<file path="src/rtl/uart_pkg.sv">
// Shared types and constants for the memory-mapped UART transmitter.
package uart_pkg;

    typedef enum logic [2:0] {
        IDLE,
        START,
        DATA,
        PARITY,
        STOP
    } tx_state_t;

    localparam logic [1:0] UART_TXDATA = 2'd0;
    localparam logic [1:0] UART_STATUS = 2'd1;
    localparam logic [1:0] UART_BAUD   = 2'd2;

    localparam int ST_FULL  = 0;
    localparam int ST_EMPTY = 1;
    localparam int ST_BUSY  = 2;
    localparam int ST_OVF   = 3;

    localparam logic [3:0] UART_REGION = 4'h8;

endpackage

</file>
<file path="src/rtl/uart_tx_slave_if.sv">
// Data-bus slice seen by the UART region responder.
interface uart_tx_slave_if;

    logic        sel;
    logic        wr;
    logic [3:0]  addr;
    logic [3:0]  mask;
    logic [31:0] data_wr;
    logic [31:0] data_rd;

    modport master (
        output sel, wr, addr, mask, data_wr,
        input  data_rd
    );

    modport slave (
        input  sel, wr, addr, mask, data_wr,
        output data_rd
    );

endinterface

</file>
<file path="src/rtl/uart_tx_fifo.sv">
// Synchronous FIFO with a combinational head; push is ignored when full.
module uart_tx_fifo #(
    parameter int DEPTH = 8,
    parameter int WIDTH = 8
) (
    input  logic             clk,
    input  logic             rst_n,
    input  logic             push,
    input  logic             pop,
    input  logic [WIDTH-1:0] din,
    output logic [WIDTH-1:0] dout,
    output logic             full,
    output logic             empty
);

    localparam int AW = $clog2(DEPTH);

    logic [WIDTH-1:0] mem [DEPTH];
    logic [AW-1:0]    wr_ptr;
    logic [AW-1:0]    rd_ptr;
    logic [AW:0]      count;
    logic             do_push;
    logic             do_pop;

    assign full    = (count == (AW+1)'(DEPTH));
    assign empty   = (count == '0);
    assign do_push = push & ~full;
    assign do_pop  = pop & ~empty;
    assign dout    = mem[rd_ptr];

    always_ff @(posedge clk) begin
        if (do_push) mem[wr_ptr] <= din;
    end

    always_ff @(posedge clk) begin
        if (!rst_n) begin
            wr_ptr <= '0;
            rd_ptr <= '0;
            count  <= '0;
        end else begin
            if (do_push) wr_ptr <= wr_ptr + 1'b1;
            if (do_pop)  rd_ptr <= rd_ptr + 1'b1;
            count <= count + (AW+1)'(do_push) - (AW+1)'(do_pop);
        end
    end

endmodule

</file>
<file path="src/rtl/uart_tx_slave.sv">
// Memory-mapped 8N1 UART transmitter with TX FIFO, status and baud registers.
// Define UART_TX_PARITY_EN to append an even-parity bit before the stop bit.
module uart_tx_slave
    import uart_pkg::*;
#(
    parameter int          FIFO_DEPTH   = 8,
    parameter logic [15:0] BAUD_DIV_RST = 16'd868
) (
    input  logic            clk,
    input  logic            rst_n,
    uart_tx_slave_if.slave  bus,
    output logic            tx,
    output logic            tx_busy
);

    tx_state_t   state, state_n;
    logic [7:0]  shift, shift_n;
    logic [2:0]  bit_idx, bit_n;
    logic [15:0] baud_cnt, cnt_n;
    logic [15:0] div_lat, div_n;
    logic [15:0] baud_div;
    logic        overflow;
    logic        bit_end;
    logic        pop;
    logic        ld;
    logic [7:0]  fifo_dout;
    logic        fifo_full;
    logic        fifo_empty;
    logic [1:0]  reg_a;
    logic        wr_en;
    logic        push_req;
    logic        ovf_clr;
    logic        baud_we;
    logic        unused_bus;
`ifdef UART_TX_PARITY_EN
    logic        par_q, par_n;
`endif

    assign reg_a    = bus.addr[3:2];
    assign wr_en    = bus.sel & bus.wr;
    assign push_req = wr_en & (reg_a == UART_TXDATA) & bus.mask[0];
    assign ovf_clr  = wr_en & (reg_a == UART_STATUS)
                    & bus.mask[0] & bus.data_wr[3];
    assign baud_we  = wr_en & (reg_a == UART_BAUD)
                    & (bus.mask[1:0] == 2'b11);
    assign unused_bus = ^{bus.addr[1:0], bus.mask[3:2],
                          bus.data_wr[31:16]};

    uart_tx_fifo #(
        .DEPTH (FIFO_DEPTH),
        .WIDTH (8)
    ) u_fifo (
        .clk   (clk),
        .rst_n (rst_n),
        .push  (push_req),
        .pop   (pop),
        .din   (bus.data_wr[7:0]),
        .dout  (fifo_dout),
        .full  (fifo_full),
        .empty (fifo_empty)
    );

    assign tx_busy = (state != IDLE) | ~fifo_empty;
    assign bit_end = (baud_cnt == div_lat - 16'd1);

    always_comb begin
        bus.data_rd = '0;
        if (bus.sel) begin
            case (reg_a)
                UART_STATUS: begin
                    bus.data_rd[ST_FULL]  = fifo_full;
                    bus.data_rd[ST_EMPTY] = fifo_empty;
                    bus.data_rd[ST_BUSY]  = tx_busy;
                    bus.data_rd[ST_OVF]   = overflow;
                end
                UART_BAUD: bus.data_rd[15:0] = baud_div;
                default:   bus.data_rd = '0;
            endcase
        end
    end

    always_comb begin
        state_n = state;
        shift_n = shift;
        bit_n   = bit_idx;
        cnt_n   = baud_cnt;
        div_n   = div_lat;
        pop     = 1'b0;
        ld      = 1'b0;
        tx      = 1'b1;
`ifdef UART_TX_PARITY_EN
        par_n   = par_q;
`endif
        if (state != IDLE) cnt_n = bit_end ? 16'd0 : baud_cnt + 16'd1;
        case (state)
            IDLE: begin
                if (!fifo_empty) ld = 1'b1;
            end
            START: begin
                tx = 1'b0;
                if (bit_end) begin
                    state_n = DATA;
                    bit_n   = 3'd0;
                end
            end
            DATA: begin
                tx = shift[0];
                if (bit_end) begin
                    shift_n = shift >> 1;
                    bit_n   = bit_idx + 3'd1;
`ifdef UART_TX_PARITY_EN
                    if (bit_idx == 3'd7) state_n = PARITY;
`else
                    if (bit_idx == 3'd7) state_n = STOP;
`endif
                end
            end
            PARITY: begin
`ifdef UART_TX_PARITY_EN
                tx = par_q;
                if (bit_end) state_n = STOP;
`else
                state_n = IDLE;
`endif
            end
            STOP: begin
                if (bit_end) begin
                    if (!fifo_empty) ld = 1'b1;
                    else             state_n = IDLE;
                end
            end
            default: state_n = IDLE;
        endcase
        // Shared frame load for IDLE and back-to-back from STOP
        if (ld) begin
            pop     = 1'b1;
            state_n = START;
            shift_n = fifo_dout;
            bit_n   = 3'd0;
            cnt_n   = 16'd0;
            div_n   = (baud_div == 16'd0) ? 16'd1 : baud_div;
`ifdef UART_TX_PARITY_EN
            par_n   = ^fifo_dout;
`endif
        end
    end

    always_ff @(posedge clk) begin
        if (!rst_n) begin
            state    <= IDLE;
            shift    <= '0;
            bit_idx  <= '0;
            baud_cnt <= '0;
            div_lat  <= 16'd1;
            baud_div <= BAUD_DIV_RST;
            overflow <= 1'b0;
`ifdef UART_TX_PARITY_EN
            par_q    <= 1'b0;
`endif
        end else begin
            state    <= state_n;
            shift    <= shift_n;
            bit_idx  <= bit_n;
            baud_cnt <= cnt_n;
            div_lat  <= div_n;
`ifdef UART_TX_PARITY_EN
            par_q    <= par_n;
`endif
            if (baud_we) baud_div <= bus.data_wr[15:0];
            if (push_req & fifo_full) overflow <= 1'b1;
            else if (ovf_clr)         overflow <= 1'b0;
        end
    end

endmodule

</file>
<file path="src/flat_wrapper.sv">
// flat-port wrapper written by rule: the top's interface ports become plain ports
module uart_tx_slave_flat import uart_pkg::*;
#(
    parameter int          FIFO_DEPTH   = 8,
    parameter logic [15:0] BAUD_DIV_RST = 16'd868
)
  (clk, rst_n, tx, tx_busy, bus_sel, bus_wr, bus_addr, bus_mask, bus_data_wr, bus_data_rd);
  uart_tx_slave_if bus_i ();
  input  logic clk;
  input  logic rst_n;
  output logic tx;
  output logic tx_busy;
  input wire logic [$bits(bus_i.sel)-1:0] bus_sel;
  input wire logic [$bits(bus_i.wr)-1:0] bus_wr;
  input wire logic [$bits(bus_i.addr)-1:0] bus_addr;
  input wire logic [$bits(bus_i.mask)-1:0] bus_mask;
  input wire logic [$bits(bus_i.data_wr)-1:0] bus_data_wr;
  output wire logic [$bits(bus_i.data_rd)-1:0] bus_data_rd;
  assign bus_i.sel = bus_sel;
  assign bus_i.wr = bus_wr;
  assign bus_i.addr = bus_addr;
  assign bus_i.mask = bus_mask;
  assign bus_i.data_wr = bus_data_wr;
  assign bus_data_rd = bus_i.data_rd;
  uart_tx_slave #(.FIFO_DEPTH(FIFO_DEPTH), .BAUD_DIV_RST(BAUD_DIV_RST)) u_core (.clk(clk), .rst_n(rst_n), .bus(bus_i), .tx(tx), .tx_busy(tx_busy));
endmodule
</file>
<file path="config.mk">
export PLATFORM = ihp-sg13g2
export DESIGN_NAME = uart_tx_slave_flat
export DESIGN_NICKNAME = d
export VERILOG_FILES = /design/src/rtl/uart_pkg.sv /design/src/rtl/uart_tx_slave_if.sv /design/src/rtl/uart_tx_fifo.sv /design/src/rtl/uart_tx_slave.sv /design/src/flat_wrapper.sv
export SDC_FILE = /design/constraint.sdc
export NUM_CORES = 1
export LEC_CHECK = 0
export BUFFER_PORTS_ARGS = -buffer_cell sg13g2_buf_4
export CAP_MARGIN = 20
export CORE_MARGIN = 22
export CORE_UTILIZATION = 64
export DETAILED_ROUTE_END_ITERATION = 6
export PLACE_DENSITY = 0.92
export SETUP_SLACK_MARGIN = 0.3
export SYNTH_ARGS = -nofsm -noshare
export SYNTH_HDL_FRONTEND = slang
export SYNTH_SLANG_ARGS = --single-unit
</file>
<file path="constraint.sdc">
create_clock -name clk -period 4.25 [get_ports clk]
set_clock_uncertainty 0.1 [all_clocks]
set_input_delay 0.425 -clock clk [delete_from_list [all_inputs] [get_ports clk]]
set_output_delay 0.425 -clock clk [all_outputs]
set_load 0.05 [all_outputs]
</file>
==> results.json <==
{
  "htreeDepth": 5,
  "cts.repair.resized": 0,
  "fin_setup_tns_ps": 0,
  "dp_hpwl_mm": 19.0,
  "dr.pass1.iters": 5,
  "drv_slew": 0,
  "r2r_cells": 9,
  "path_delay_family": "simple AND/OR/NAND/NOR gates",
  "cts_setup_buffers": 0,
  "finalSetupViolations": 0,
  "rows": 38,
  "cts_max_path_buffers": 3,
  "antennaDiodeCount": 0,
  "portBuffers": 41,
  "drive_above_1_share_pct": 11.0,
  "routedWlPerCell_um": 28.9,
  "rsz0062_at_grt": "false",
  "hold_class": "in2reg",
  "grt_pass1_vias": 5822,
  "via_per_inst": 6.34,
  "fin_nets": 1001,
  "drc_errors": 0,
  "layout_common_cells": "dfrbpq_1 (140), tiehi (140), nand2_1 (88)",
  "synth_top_area_cell": "dfrbpq_1",
  "fill_cells": 747,
  "wl_metal3_mm": 10.1,
  "cp_slowest_cell": "nor4_2",
  "hold_viol_final": 0,
  "arrival_ps": 2730,
  "crit_cells": 9,
  "final_cells": 967,
  "cts_tree": "done",
  "critical_path.most_common_cell": "mux2_2",
  "syn_to_final_growth_pct": 19.5,
  "required_ps": 4390,
  "slowest_delay_ps": 400,
  "p_per_area_nw_per_um2": 277,
  "dp_slack_ps": 1730,
  "synth_warnings": 1,
  "end_kind": "flop",
  "worstSetupPathType": "reg2reg",
  "cts_made_buffers": 49,
  "grt_usage_pct": 10.4,
  "core_um2": 21100,
  "synth.distinct_cells": 40,
  "synthCells": 747,
  "crit_chain": "nor4_1, and2_1, mux2_2, a221oi_1, nand4_1, nor4_2, buf_1, mux2_2, a21oi_1",
  "clockRootBuffer": "buf_8",
  "fin_crit_ps": 2590,
  "cts_hold_buffers": 0,
  "place_congestion": 0.493,
  "io_pins": 78,
  "num_vias": 6130,
  "grt_first_pass_wirelength_mm": 42.8,
  "syn_area_um2": 13900,
  "initial_core_util_pct": 65.8,
  "antenna_found_initial": 0,
  "drv_cap": 0,
  "metal2Wirelength_mm": 15.8,
  "fin_ws_ps": 1660,
  "min_period_over_period_pct": 60.9,
  "critPathBufInv": 1,
  "relSlewSlack_pct": 73.7,
  "wl_metal4_mm": 1.94,
  "violations": "fanout limit",
  "synth_seq_cells": 140,
  "path_clk_slew_ps": 30,
  "tapCellCount": 0,
  "drt-total-wl_mm": 28.0,
  "dieArea_um2": 36600,
  "drtIter0Drc": 530,
  "die_w_um": 191,
  "startpoint_type": "flop",
  "grt_start_max_net_pins": 17,
  "dpl.cell_count": 906,
  "yosysSeqAreaShare_pct": 49.4,
  "status": "finished, violations left",
  "fmax_mhz": 386,
  "worst-path-max-fanout": 8,
  "die_y_um": 191,
  "synthTopCellsByArea": "dfrbpq_1 (49%), mux2_1 (9.7%), nand2_1 (4.6%)",
  "clkSinkCount": 140,
  "peakVddDrop_mv": 5.27,
  "p_leak_uw": 0.416,
  "worst_pin_slew_ps": 660,
  "top_layer": "Metal5",
  "syn_avg_cell_area_um2": 18.6,
  "ant_nets": 0,
  "drv_fanout": 1,
  "worstHoldPathCells": 3,
  "ys.flop_type": "dfrbpq_1",
  "grt.overflow.total": 0,
  "clk_latency_ps": 370,
  "yosysTopAreaCellShare_pct": 49.4
}
-- sequential cells by signal, indices dropped and copies added, names as in the netlist, named ones only --
name and flops:
u_core.u_fifo.wr_ptr 3, u_core.baud_cnt 16, u_core.baud_div 16, u_core.u_fifo.mem 64, u_core.div_lat 16, u_core.bit_idx 3
u_core.state 3, u_core.u_fifo.rd_ptr 3, u_core.shift 8, u_core.overflow 1, u_core.u_fifo.count 4
-- metal layers --
metal | track usage, % | vias up
Metal5 | 0 | -
Metal4 | 0.467 | 7
Metal3 | 12.9 | 319
Metal2 | 30.1 | 2839
Metal1 | - | 2965
-- tightest hold or removal path: stages --
cell     delay [ps]
buf_4            60
nand2_1          30
a21oi_1          50
-- cells by family (layout without fill, tap and decap cells) --
family	count (synthesis)	after routing	share of synthesized area [%]
and+or+nand+nor	284	284	18.4
AOI/OAI and AO/OA	89	89	6.30
buffers and inverters	104	170	7.47
xor gates and xnor gates	33	33	3.45
muxes	95	95	14.8
DFF	140	140	49.4
other	2	156	0.105
-- where the power goes --
group          internal, uW  total, uW  switching (uW)
clock                  1120       1620             498
sequential             1950       2030            79.9
combinational           424        942             518
-- area by class of cell --
class	count	area (um^2)	share of cell area, %
flip-flops and latches	140	6860	41.4
tie cells	156	1130	6.83
clock inverters	12	65.3	0.394
repair buffers	85	914	5.52
inverters	24	136	0.821
clock buffers	49	1500	9.08
multi-input cells	501	5960	36.0
-- Yosys cell counts (16+ instances only) --
master,n
inv_1,23
and2_1,27
xnor2_1,23
nor3_1,16
mux4_1,16
mux2_1,74
o21ai_1,18
dfrbpq_1,140
nand3_1,26
buf_1,60
nand2_1,88
a21oi_1,48
nor2_1,41
-- path summary, 6_finish.rpt --
| path | start | endpoint | slack (ps) |
|---|---|---|---|
| min | bus_data_wr[15] | u_core.baud_div[15] | 130 |
| min reg2reg | u_core.u_fifo.mem[1][3] | u_core.u_fifo.mem[1][3] | 200 |
| max | u_core.div_lat[3] | u_core.shift[4] | 1660 |
| max reg2reg | u_core.div_lat[3] | u_core.shift[4] | 1660 |
-- per-stage QoR --
step	power, uW	util [%]	hold slack, ps	cell area, um^2
6_report	4590	78.6	131	16600
5_1_grt	4750	78.6	107	16600
4_1_cts	4580	78.6	107	16600
3_5_place_dp	2950	71.1	185	15000
3_3_place_gp	2920	71.1	171	15000
2_1_floorplan	2860	-	162	15000
Power figures use the tool's default switching activity.
